$ cat src/rtl/mips_mc_ctrl.sv
// Multi-cycle MIPS main controller: FETCH/DECODE/EXEC/MEM/WB sequencer.
// Moore decode of registered state + op/funct; only beq's npc_sel follows alu_zero.
module mips_mc_ctrl #(
    parameter int unsigned MEM_LAT = 1  // legal range 1..7
) (
    input  logic        clk,
    input  logic        rst,
    input  logic [31:0] ins,
    input  logic        alu_zero,
    output logic        pc_we,
    output logic        ir_we,
    output logic        npc_sel,
    output logic        isJump,
    output logic        reg_we,
    output logic        reg_dst,
    output logic        alu_src,
    output logic [1:0]  alu_op,
    output logic        ext_op,
    output logic        mem_we,
    output logic        mem2reg,
    output logic        illegal,
    output logic [2:0]  state
);

    typedef enum logic [2:0] {
        S_FETCH  = 3'd0,
        S_DECODE = 3'd1,
        S_EXEC   = 3'd2,
        S_MEM    = 3'd3,
        S_WB     = 3'd4
    } state_t;

    typedef struct packed {
        logic       pc_we;
        logic       ir_we;
        logic       npc_sel;
        logic       is_jump;
        logic       reg_we;
        logic       reg_dst;
        logic       alu_src;
        logic [1:0] alu_op;
        logic       ext_op;
        logic       mem_we;
        logic       mem2reg;
        logic       illegal;
    } ctrl_t;

    localparam logic [5:0] OP_RTYPE = 6'h00;
    localparam logic [5:0] OP_J     = 6'h02;
    localparam logic [5:0] OP_BEQ   = 6'h04;
    localparam logic [5:0] OP_ORI   = 6'h0D;
    localparam logic [5:0] OP_LUI   = 6'h0F;
    localparam logic [5:0] OP_LW    = 6'h23;
    localparam logic [5:0] OP_SW    = 6'h2B;
    localparam logic [5:0] FN_ADDU  = 6'h21;
    localparam logic [5:0] FN_SUBU  = 6'h23;

    localparam logic [2:0] CNT_LAST = 3'(MEM_LAT - 1);

    state_t     state_q, state_d;
    logic [5:0] op_q, funct_q;
    logic [2:0] cnt_q;
    ctrl_t      c;
    logic [2:0] state_dbg;

    // Instruction fields other than op/funct belong to the datapath.
    logic unused_ins;
    assign unused_ins = ^ins[25:6];

    logic is_addu, is_subu, is_ori, is_lui, is_lw, is_sw, is_beq, is_j, is_legal;
    assign is_addu  = (op_q == OP_RTYPE) && (funct_q == FN_ADDU);
    assign is_subu  = (op_q == OP_RTYPE) && (funct_q == FN_SUBU);
    assign is_ori   = (op_q == OP_ORI);
    assign is_lui   = (op_q == OP_LUI);
    assign is_lw    = (op_q == OP_LW);
    assign is_sw    = (op_q == OP_SW);
    assign is_beq   = (op_q == OP_BEQ);
    assign is_j     = (op_q == OP_J);
    assign is_legal = is_addu | is_subu | is_ori | is_lui | is_lw | is_sw | is_beq | is_j;

    logic [1:0] alu_op_dec;
    logic       alu_src_dec, ext_op_dec;
    always_comb begin
        alu_op_dec = 2'b00;
        if (is_subu || is_beq) alu_op_dec = 2'b01;
        else if (is_ori)       alu_op_dec = 2'b10;
        else if (is_lui)       alu_op_dec = 2'b11;
    end
    assign alu_src_dec = is_ori | is_lui | is_lw | is_sw;
    assign ext_op_dec  = is_lw | is_sw | is_beq;

    always_ff @(posedge clk) begin
        if (rst) begin
            state_q <= S_FETCH;
            op_q    <= 6'd0;
            funct_q <= 6'd0;
            cnt_q   <= 3'd0;
        end else begin
            state_q <= state_d;
            if (state_q == S_FETCH) begin
                op_q    <= ins[31:26];
                funct_q <= ins[5:0];
            end
            // Held at zero outside MEM, so every MEM entry starts counting from 0.
            cnt_q <= (state_q == S_MEM) ? cnt_q + 3'd1 : 3'd0;
        end
    end

    always_comb begin
        c         = '0;
        state_d   = S_FETCH;
        state_dbg = state_q;
        case (state_q)
            S_FETCH: begin
                c.ir_we = 1'b1;
                state_d = S_DECODE;
            end
            S_DECODE: begin
                if (is_j) begin
                    c.pc_we   = 1'b1;
                    c.is_jump = 1'b1;
                end else if (!is_legal) begin
                    c.pc_we   = 1'b1;
                    c.illegal = 1'b1;
                end else begin
                    state_d = S_EXEC;
                end
            end
            S_EXEC: begin
                c.alu_op  = alu_op_dec;
                c.alu_src = alu_src_dec;
                c.ext_op  = ext_op_dec;
                if (is_beq) begin
                    c.pc_we   = 1'b1;
                    c.npc_sel = alu_zero;
                end else if (is_lw || is_sw) begin
                    state_d = S_MEM;
                end else begin
                    state_d = S_WB;
                end
            end
            S_MEM: begin
                c.alu_op  = alu_op_dec;
                c.alu_src = alu_src_dec;
                c.ext_op  = ext_op_dec;
                if (cnt_q != CNT_LAST) begin
                    state_d = S_MEM;
                end else if (is_sw) begin
                    c.mem_we = 1'b1;
                    c.pc_we  = 1'b1;
                end else begin
                    state_d = S_WB;
                end
            end
            S_WB: begin
                c.alu_op  = alu_op_dec;
                c.alu_src = alu_src_dec;
                c.ext_op  = ext_op_dec;
                c.reg_we  = 1'b1;
                c.pc_we   = 1'b1;
                c.mem2reg = is_lw;
                c.reg_dst = is_addu | is_subu;
            end
            default: begin
                state_d   = S_FETCH;
                state_dbg = 3'd0;
            end
        endcase
    end

    // Reset forces every output low in the same cycle, not just after the edge.
    assign pc_we   = rst ? 1'b0 : c.pc_we;
    assign ir_we   = rst ? 1'b0 : c.ir_we;
    assign npc_sel = rst ? 1'b0 : c.npc_sel;
    assign isJump  = rst ? 1'b0 : c.is_jump;
    assign reg_we  = rst ? 1'b0 : c.reg_we;
    assign reg_dst = rst ? 1'b0 : c.reg_dst;
    assign alu_src = rst ? 1'b0 : c.alu_src;
    assign alu_op  = rst ? 2'b00 : c.alu_op;
    assign ext_op  = rst ? 1'b0 : c.ext_op;
    assign mem_we  = rst ? 1'b0 : c.mem_we;
    assign mem2reg = rst ? 1'b0 : c.mem2reg;
    assign illegal = rst ? 1'b0 : c.illegal;
    assign state   = rst ? 3'd0 : state_dbg;

endmodule

$ cat config.mk
export PLATFORM = asap7
export DESIGN_NAME = mips_mc_ctrl
export DESIGN_NICKNAME = d
export VERILOG_FILES = /design/src/rtl/mips_mc_ctrl.sv
export SDC_FILE = /design/constraint.sdc
export NUM_CORES = 1
export LEC_CHECK = 0
export ABC_AREA = 1
export ABC_CLOCK_PERIOD_IN_PS = 520
export BUFFER_PORTS_ARGS = -buffer_cell BUFx4_ASAP7_75t_R
export CAP_MARGIN = 0
export CORE_UTILIZATION = 25
export CORNER = WC
export DETAILED_ROUTE_END_ITERATION = 8
export HOLD_SLACK_MARGIN = 12.0
export PLACE_DENSITY_LB_ADDON = 0.05
export SLEW_MARGIN = 0
export SYNTH_ARGS = -nofsm -noshare
export SYNTH_HDL_FRONTEND = slang
export SYNTH_SLANG_ARGS = --single-unit
$ cat constraint.sdc
# times in ps, capacitances in fF
create_clock -name clk -period 520 [get_ports clk]
set_clock_uncertainty 20 [all_clocks]
set_input_delay 104 -clock clk [delete_from_list [all_inputs] [get_ports clk]]
set_output_delay 104 -clock clk [all_outputs]
set_load 5 [all_outputs]
# Yosys cells after proc, flatten, opt, wreduce, memory -nomap -nowiden
# Cells that the tools add are included.
[word_totals] reg_bits=18 latch_bits=0 rom_bits=0 memories=0 input_bits=35 out_inout_bits=16 word_cells=81 ramBits=0
[classes] n_bitwise=13 reduce_logical=10 addsub=1 order_cmp=0 n_div=0 n_eq_ne=12 shifts=0 mux=41 multipliers=0
[op_table] operator="1-bit 2-to-1 mux" count=25
[op_table] operator="6-bit equality test (second input constant)" count=4
[op_table] operator="3-bit 2-to-1 mux" count=6
[op_table] operator="2-bit 2-to-1 mux" count=7
[op_table] operator="6-bit by 4-bit equality test with 1-bit output (second input constant)" count=2
[op_table] operator="1-bit bitwise OR" count=12
[op_table] operator="3-bit one-hot mux with 4 select lines" count=1
[op_table] operator="3-bit by 2-bit equality test with 1-bit output (second input constant)" count=2
[op_table] operator="6-bit by 2-bit equality test with 1-bit output (second input constant)" count=1
[op_table] operator="6-bit by 3-bit equality test with 1-bit output (second input constant)" count=1
[op_table] operator="6-bit logical NOT" count=1
[op_table] operator="5-bit OR reduction" count=1
[op_table] operator="4-bit 2-to-1 mux" count=1
[op_table] operator="1-bit one-hot mux with 4 select lines" count=1
[op_table] operator="3-bit by 1-bit adder with 3-bit output (second input constant)" count=1
[op_table] operator="3-bit by 1-bit equality test with 1-bit output (second input constant)" count=1
[op_table] operator="3-bit equality test (second input constant)" count=1
[op_table] operator="3-bit logical NOT" count=1
[op_table] operator="3-bit nonzero test" count=1
[op_table] operator="3-bit OR reduction" count=1
[op_table] operator="1-bit logical AND" count=2
[op_table] operator="1-bit logical OR" count=2
[op_table] operator="2-bit OR reduction" count=1
[op_table] operator="1-bit inverter" count=1

# Longest topological paths before layout
# Gate-level depths: netlist of the first run.
[logic_depth] depth_word=13 ltp_mapped=7

# Least setup slack after synthesis of the first run
# No wires, ideal clock.
[synth_timing] kind="register -> output" start="register state_q[2]" end="output port alu_src" path_slack_ps=76.3 t_required_ps=396.0 path_stages_with_launch=7 t_arrival_ps=319.7 path_buffers=1 cell_sequence="DFFHQNx1 INVx4 AND4x1 BUFx6f NOR2x2 NOR2x2 AO21x2"
[synth_between] elab_chain_cells=4
[synth_lines] item="from (decl)" line_no="60" text="state_t state_q, state_d;"
[synth_lines] item="from (signal assigned)" line_no="99" text="state_q <= state_d;"
[synth_lines] item="3-bit by 2-bit equality test with 1-bit output / 3-bit equality test (equally long branches)" line_no="113" text="case (state_q)"
[synth_lines] item="3-bit OR reduction (no line) *"
[synth_lines] item="4-bit 2-to-1 mux *" line_no="113"
[synth_lines] item="1-bit 2-to-1 mux *" line_no="178" text="assign alu_src = rst ? 1'b0 : c.alu_src;"
[synth_lines] item="to (decl)" line_no="16" text="output logic alu_src,"
# Every way passes the cells marked *; elsewhere a longest branch is shown, timed or not.

# Final worst setup path of the first run
[layout_timing] start="register op_q[0]" end="output port pc_we"
[layout_between] elab_chain_cells=13
[layout_lines] item="from (decl)" line_no="61" text="logic [5:0] op_q, funct_q;"
[layout_lines] item="from (signal assigned)" line_no="101" text="op_q <= ins[31:26];"
[layout_lines] item="6-bit logical NOT" line_no="71, 72"
[layout_lines] item="1-bit logical AND, on equally long branches" line_no="71, 72"
[layout_lines] item="1-bit bitwise OR (7 in series)" line_no="79" text="assign is_legal = is_addu | is_subu | is_ori | is_lui | is_lw | is_sw | is_beq | is_j;"
[layout_lines] item="1-bit 2-to-1 mux" line_no="122" text="end else if (!is_legal) begin"
[layout_lines] item="1-bit 2-to-1 mux" line_no="119" text="if (is_j) begin"
[layout_lines] item="1-bit one-hot mux with 4 select lines *" line_no="113"
[layout_lines] item="1-bit 2-to-1 mux *" line_no="172" text="assign pc_we = rst ? 1'b0 : c.pc_we;"
[layout_lines] item="to (decl)" line_no="10" text="output logic pc_we,"
# Marks and branches as above.

==> results of run 1 <==
## cell usage after synthesis, drive strengths merged
master	n	area, µm²
BUF	19	2.32
AND5	1	0.117
XNOR2	1	0.160
AND3	11	0.977
INV	24	1.12
OR3	13	1.14
NOR3	1	0.160
OA211	12	1.40
NAND2	15	1.55
AO21	3	0.277
OAI21	4	0.467
OA21	1	0.102
AND2	9	0.787
OAI22	2	0.292
AOI21	1	0.117
DFFHQN	18	5.25
NOR2	18	1.75
AND4	2	0.219
NAND3	1	0.160
## path summary, 6_finish.rpt
path	slack, ps	startpoint	end
worst max-delay path	-18	op_q[0]$_SDFFE_PP0P_	pc_we
worst min-delay path	75	rst	state_q[2]$_SDFF_PP0_
worst max register to register	137	op_q[0]$_SDFFE_PP0P_	state_q[1]$_SDFF_PP0_
worst min register to register	83	cnt_q[0]$_SDFF_PP0_	cnt_q[0]$_SDFF_PP0_
## cell families (layout without fill, tap and decap cells)
group,count (synthesis),after routing,share of synthesized area (%)
XOR/XNOR,1,1,0.874
buffers and inverters,43,87,18.7
AO/OA/AOI/OAI,23,23,14.5
flip-flops,18,18,28.6
AND/OR/NAND/NOR,71,71,37.3
## final cells by class
class | count | area [µm²]
multi-input combinational | 95 | 9.99
timing repair buffer | 59 | 5.85
tap | 62 | 1.81
inverter | 24 | 1.14
clock buffer | 4 | 0.335
fill | 394 | 47.0
sequential | 18 | 5.25
## flip-flops by register name, summed over array words and instances (netlist names)
register and count:
cnt_q 3, op_q 6, state_q 3, funct_q 6
## critical path, cell delays in order, from the launching register on
cell	delay, ps
DFFHQNx1	113
BUFx6f	40
NOR2x1	18
AND2x2	46
NAND2x2	20
NOR2x1	22
OAI21x1	27
OAI21x1	23
BUFx6f	33
## metrics by stage
step | total power [µW] | instances
2_1_floorplan | 63.4 | 156
3_3_place_gp | 63.6 | 233
3_5_place_dp | 63.6 | 233
4_1_cts | 84.6 | 255
5_1_grt | 88.4 | 262
6_report | 85.2 | 262
## power by group through the flow
stage	logic, µW	registers, µW	clock network (µW)
finish	29.0	38.2	18.1
global route	30.7	38.4	19.3
CTS	28.0	38.3	18.4
detailed placement	23.3	40.3	0
global placement	23.3	40.4	0
floorplan	23.5	40.0	0
## what timing repair did
action	CTS	global route
setup endpoints to repair	12	11
hold endpoints to repair	0	0
gates resized for setup	18	10
pin swaps	20	9
setup buffers	18	7
## per-layer routing
layer | vias up | GRT usage, % | wire (µm)
M1 | 582 | - | -
M2 | 699 | 10.3 | 175
M3 | 58 | 8.49 | 172
M4 | 14 | 1.90 | 29
M5 | 0 | 1.60 | 13
M6 | 0 | 0 | 0
M7 | - | 0 | 0
==> results.yml, run 1 <==
placed_design:
  gp_congestion: 0.526
  dp_hpwl_um: 301
  port_buffers: 30
  place_ws_ps: 23.2
  post_dp_cell_area_um2: 21.2
timing:
  setup_viol: 5
  max_slew_margin_pct: 75.6
  min_period_over_period_pct: 103
  setup_slack_ps: -17.7
  period_needed_ps: 538
  clock.fmax_mhz: 1860
  fin_tns_setup_ps: -44.8
  whs_ps: 75.0
  final_hold_viol_count: 0
  rsz0062_at_grt: "true"
  slew_viol_final: 0
  tightestPinTransition_ps: 78.2
final_layout:
  layout_common_cells: "BUFx2, INVx1, BUFx4"
  finalInstanceArea_um2: 24.4
  utilization_pct: 34.1
  syn_to_final_growth_pct: 32.7
  diodes: 0
  drive_gt1_share_pct: 52.0
  nets: 236
  final_common_cell: "BUFx2"
drt:
  first_iter_violations: 13
  drcViolationCount: 0
  drtPass1Iterations: 2
  wl_per_cell_um: 1.49
  vias: 1353
  ant_nets: 0
  drt_wl_total_um: 391
  vias_per_cell: 5.16
worst_hold_path:
  hold_class: "in2reg"
  hold_path_depth: 3
grt:
  overflow: 0
  grt_pass1_wl_um: 634
  grt_pass1_vias: 1368
  grt_max_degree: 15
  grt.total_usage_pct: 4.56
worst_setup_path:
  cp-start-kind: "flop"
  endpoint_kind: "output port"
  worst-r2r-cell-count: 8
  required_ps: 396
  worst-path-max-fanout: 3
  path_class: "reg2out"
  critPathArrivalTime_ps: 414
synthesis:
  synth_seq_cells: 18
  syn_nets: 191
  ys_seq_area_share_pct: 28.6
  ys_types: 29
  ys.warnings.count: 1
  synthesis.area_um2: 18.4
  avgSynthCellArea_um2: 0.118
  synthCells: 156
clock_network:
  cts_root_buffer: "BUFx2"
  clk_latency_ps: 69
  hold_buffers: 0
  cts.htree.levels: 1
  cts_buffers: 3
  cts_sinks: 18
  clock_path_buffers: 2
  cts_tree: "done"
  clk_pin_slew_ps: 54
floorplan:
  boundaryPins: 51
  die_h_um: 10.6
  fp.dieArea_um2: 112
  fp-row-count: 31
  start_util_pct: 25.7
  core_um2: 71.4
  die_width_um: 10.6
power_and_ir_drop:
  p_int_uw: 57.8
  p_switching_uw: 27.1
  p_comb_share_pct: 34.0
  power_density_nw_per_um2: 3500
  pwr-share-seq_pct: 44.8
  p_leak_uw: 0.366
  vdd_drop_max_mv: 0.790
  p_clk_share_pct: 21.2
  sw_frac_of_total_pct: 31.8
flow_run:
  max_cap_viol_count: 0
status:
  status: "finished, violations left"
  violations: "setup timing"
Power figures use the tool's default switching activity.
==> run 2, diff against run 1 <==
RECOVER_POWER = 50   (was unset)
==> results.yml, run 2 (synthesis gave the netlist of run 1 again) <==
status:
  status: "finished, violations left"
  violations: "setup timing"
timing:
  min_period_over_period_pct: 103
  slew_viol_final: 0
  period_needed_ps: 538
  clock.fmax_mhz: 1860
  setup_slack_ps: -17.7
  rsz0062_at_grt: "true"
  tightestPinTransition_ps: 78.4
  max_slew_margin_pct: 75.5
  final_hold_viol_count: 0
  setup_viol: 5
  whs_ps: 74.9
worst_setup_path:
  worst-path-max-fanout: 3
  critPathArrivalTime_ps: 414
  required_ps: 396
  path_class: "reg2out"
  cp-start-kind: "flop"
  crit_start: "op_q[0]$_SDFFE_PP0P_"
  crit-reg2reg-launch: "op_q[0]$_SDFFE_PP0P_"
  endpoint_kind: "output port"
grt:
  grt.total_usage_pct: 4.56
  grt_pass1_vias: 1368
  grt_max_degree: 15
  grt_pass1_wl_um: 634
  overflow: 0
placed_design:
  place_ws_ps: 23.2
  gp_congestion: 0.526
  dp_cells: 233
  dp_hpwl_um: 301
  port_buffers: 30
clock_network:
  cts_root_buffer: "BUFx2"
  cts_tree: "done"
  cts.htree.levels: 1
  clk_latency_ps: 69
  cts_buffers: 3
  clk_pin_slew_ps: 54
  clock_path_buffers: 2
  hold_buffers: 0
  cts_sinks: 18
flow_run:
  max_cap_viol_count: 0
floorplan:
  core_um2: 71.4
  fp-row-count: 31
  die_width_um: 10.6
  fp.dieArea_um2: 112
  start_util_pct: 25.7
  die_h_um: 10.6
  boundaryPins: 51
final_layout:
  final_common_cell: "BUFx2"
  biggestRegsByFlops: "funct_q (6), op_q (6)"
  nets: 236
  final_cells: 262
  utilization_pct: 34.1
  syn_to_final_growth_pct: 32.6
  drive_gt1_share_pct: 52.0
  diodes: 0
  layout_common_cells: "BUFx2, INVx1, BUFx4"
  fill_cells: 396
drt:
  vias: 1353
  drt_wl_total_um: 391
  vias_per_cell: 5.16
  wl_m2_um: 175
  ant_nets: 0
  first_iter_violations: 13
  wl_per_cell_um: 1.49
  m4_length_um: 29
  drcViolationCount: 0
  dr_wl_m3_um: 172
  drtPass1Iterations: 2
power_and_ir_drop:
  finalPower_uw: 85.2
  p_leak_uw: 0.364
  power_density_nw_per_um2: 3500
  vdd_drop_max_mv: 0.789
worst_hold_path:
  hold_class: "in2reg"
  hp-start: "rst"
run 2: per-stage QoR:
stage	TNS, ps	instance area [µm²]
after CTS	-87.2	23.5
final	-44.8	24.3
after floorplan	0	18.4
after global placement	0	21.2
after detailed placement	0	21.2
after global routing	-164	24.3
run 2: timing repair:
item | 4_1_cts | 5_1_grt
gates resized for setup | 18 | 10
endpoints found under the setup margin | 12 | 11
pin swaps | 20 | 9
setup buffers | 18 | 7
gates cloned | 0 | 0
run 2: area by class of cell:
| class | instances | area (µm²) | area share (%) |
|---|---|---|---|
| timing repair buffer | 59 | 5.82 | 23.9 |
| clock buffer | 4 | 0.335 | 1.38 |
| multi-input combinational | 95 | 9.99 | 41.0 |
| sequential | 18 | 5.25 | 21.6 |
| inverter | 24 | 1.14 | 4.67 |
| tap | 62 | 1.81 | 7.43 |
run 2: final timing paths:
path	end	slack (ps)	depth (start not counted)
min	state_q[2]$_SDFF_PP0_	75	3
max	pc_we	-18	8
min reg2reg	cnt_q[0]$_SDFF_PP0_	83	1
max reg2reg	state_q[1]$_SDFF_PP0_	137	8
run 2: critical path: stages, from the launching register on:
cell      delay [ps]
DFFHQNx1         113
BUFx6f            40
NOR2x1            18
AND2x2            46
NAND2x2           20
NOR2x1            22
OAI21x1           27
OAI21x1           23
BUFx6f            33
run 2: metal layers:
metal	vias to the layer above	global-route usage (%)	share of wire, %
M6	0	0	0
M1	582	-	-
M3	58	8.49	44
M2	699	10.3	45
M5	0	1.60	3.3
M7	-	0	0
M4	14	1.90	7.4
run 2: where the power goes:
| part | leakage (µW) | internal [µW] | switching (µW) |
|---|---|---|---|
| combinational | 0.309 | 14.8 | 13.9 |
| sequential | 0.0501 | 35.6 | 2.51 |
| clock | 0.00471 | 7.37 | 10.7 |
==> run 3, diff against run 2 <==
CORE_UTILIZATION = 51   (was 25)
MAX_ROUTING_LAYER = M5   (was unset)
==> results.yml, run 3 (synthesis gave the netlist of run 1 again) <==
grt:
  grt.total_usage_pct: 7.94
  grt_pass1_wl_um: 526
  grt_max_degree: 15
  overflow: 0
  grt_pass1_vias: 1215
placed_design:
  dp_cells: 213
  port_buffers: 30
  place_ws_ps: 12.8
  dp_hpwl_um: 249
  gp_congestion: 0.518
timing:
  clock.fmax_mhz: 1840
  final_hold_viol_count: 0
  max_slew_margin_pct: 66.8
  slew_viol_final: 0
  setup_viol: 5
  tightestPinTransition_ps: 106
  rsz0062_at_grt: "true"
  period_needed_ps: 543
  min_period_over_period_pct: 104
  setup_slack_ps: -22.8
worst_setup_path:
  endpoint: "illegal"
  worst-r2r-cell-count: 5
  cp.buffers_inverters: 1
  cp-start-kind: "flop"
  crit_start: "op_q[1]$_SDFFE_PP0P_"
  reg2reg_slack_ps: 146
  critical_path_depth: 6
  endpoint_kind: "output port"
  path_class: "reg2out"
  cp_cell_sequence: "NAND2x2 > NOR2x1 > NAND2x1 > AND2x2 > AND3x2 > BUFx6f"
  critPathArrivalTime_ps: 419
  crit-reg2reg-launch: "state_q[1]$_SDFF_PP0_"
  cp_top_family: "simple AND/OR/NAND/NOR gates"
  required_ps: 396
  worst-path-max-fanout: 5
  r2r-end: "op_q[0]$_SDFFE_PP0P_"
  cp_slowest_cell: "DFFHQNx1"
  max_stage_delay_ps: 122
final_layout:
  biggestRegsByFlops: "funct_q (6), op_q (6)"
  final_cells: 235
  syn_to_final_growth_pct: 22.4
  layout.area.seq_um2: 5.25
  drive_gt1_share_pct: 47.7
  layout_common_cells: "BUFx2, BUFx4, INVx1"
  multi_input_area_um2: 9.64
  nets: 229
  diodes: 0
  fill_cells: 183
drt:
  wl_m2_um: 133
  ant_nets: 0
  vias: 1305
  drcViolationCount: 0
  drt_wl_total_um: 317
  drtPass1Iterations: 3
  dr_wl_m3_um: 146
  maxUsedRoutingLayer: "M5"
  wl_per_cell_um: 1.35
  m4_length_um: 28
  first_iter_violations: 19
  vias_per_cell: 5.55
clock_network:
  cts_tree: "done"
  clock_path_buffers: 2
  hold_buffers: 0
  clk_latency_ps: 66
  cts.htree.levels: 1
  cts_buffers: 3
  clk_pin_slew_ps: 48
  cts_sinks: 18
  cts_root_buffer: "BUFx2"
worst_hold_path:
  hold_class: "in2reg"
  hp-start: "rst"
floorplan:
  die_h_um: 8.00
  core_um2: 33.7
  boundaryPins: 51
  fp.dieArea_um2: 64.0
  start_util_pct: 54.5
  die_width_um: 8.00
  fp-row-count: 21
flow_run:
  max_cap_viol_count: 0
power_and_ir_drop:
  vdd_drop_max_mv: 1.19
  p_leak_uw: 0.329
  power_density_nw_per_um2: 3630
status:
  violations: "setup timing"
  status: "finished, violations left"
==> run 3: layout make-up <==
cell class / instances / area share, %
multi-input combinational: 95 / 42.9
clock buffer: 4 / 1.49
tap: 42 / 5.45
sequential: 18 / 23.4
inverter: 24 / 4.93
timing repair buffer: 52 / 21.9
==> run 3: power by group <==
group,switching [µW],leakage [µW],internal [µW],total (µW)
combinational,12.4,0.275,13.2,25.9
sequential,2.85,0.0501,35.6,38.5
clock,9.78,0.00471,7.36,17.1
total,25.0,0.329,56.2,81.6
==> run 3: worst min-delay path by stage <==
stage,endpoint,cells past startpoint
2_1_floorplan,cnt_q[0]$_SDFF_PP0_,1
3_3_place_gp,cnt_q[0]$_SDFF_PP0_,1
3_5_place_dp,cnt_q[0]$_SDFF_PP0_,1
4_1_cts,state_q[2]$_SDFF_PP0_,3
5_1_grt,state_q[2]$_SDFF_PP0_,3
6_report,state_q[2]$_SDFF_PP0_,3
==> run 3: through the flow <==
stage	setup TNS [ps]	utilization [%]	hold slack, ps	power [µW]	cell area (µm²)
final	-64.3	66.7	76.5	81.6	22.5
after global routing	-164	66.7	74.9	84.0	22.5
after CTS	-71.7	64.0	78.2	80.2	21.5
after detailed placement	0	61.2	82.2	63.0	20.6
after global placement	0	61.2	81.2	62.9	20.6
after floorplan	0	-	77.9	63.4	18.4
==> run 3: per-layer routing <==
layer  vias up  track usage (%)
M1         568                -
M4          12             2.64
M7           -                -
M3          73             11.6
M2         652             13.8
M6           0                -
M5           0             1.65
==> run 3: repair_timing <==
item	4_1_cts	5_1_grt
pin swaps	4	8
setup buffers	5	13
resized for setup	12	3
setup endpoints to repair	8	10
gates cloned	0	0
==> run 3: worst register-to-register path, stage by stage, from the launching register on <==
cell and delay (ps):
DFFHQNx1 111, BUFx2 47, NAND2x1 50, NOR2x1 34
BUFx2 54, OA211x2 59
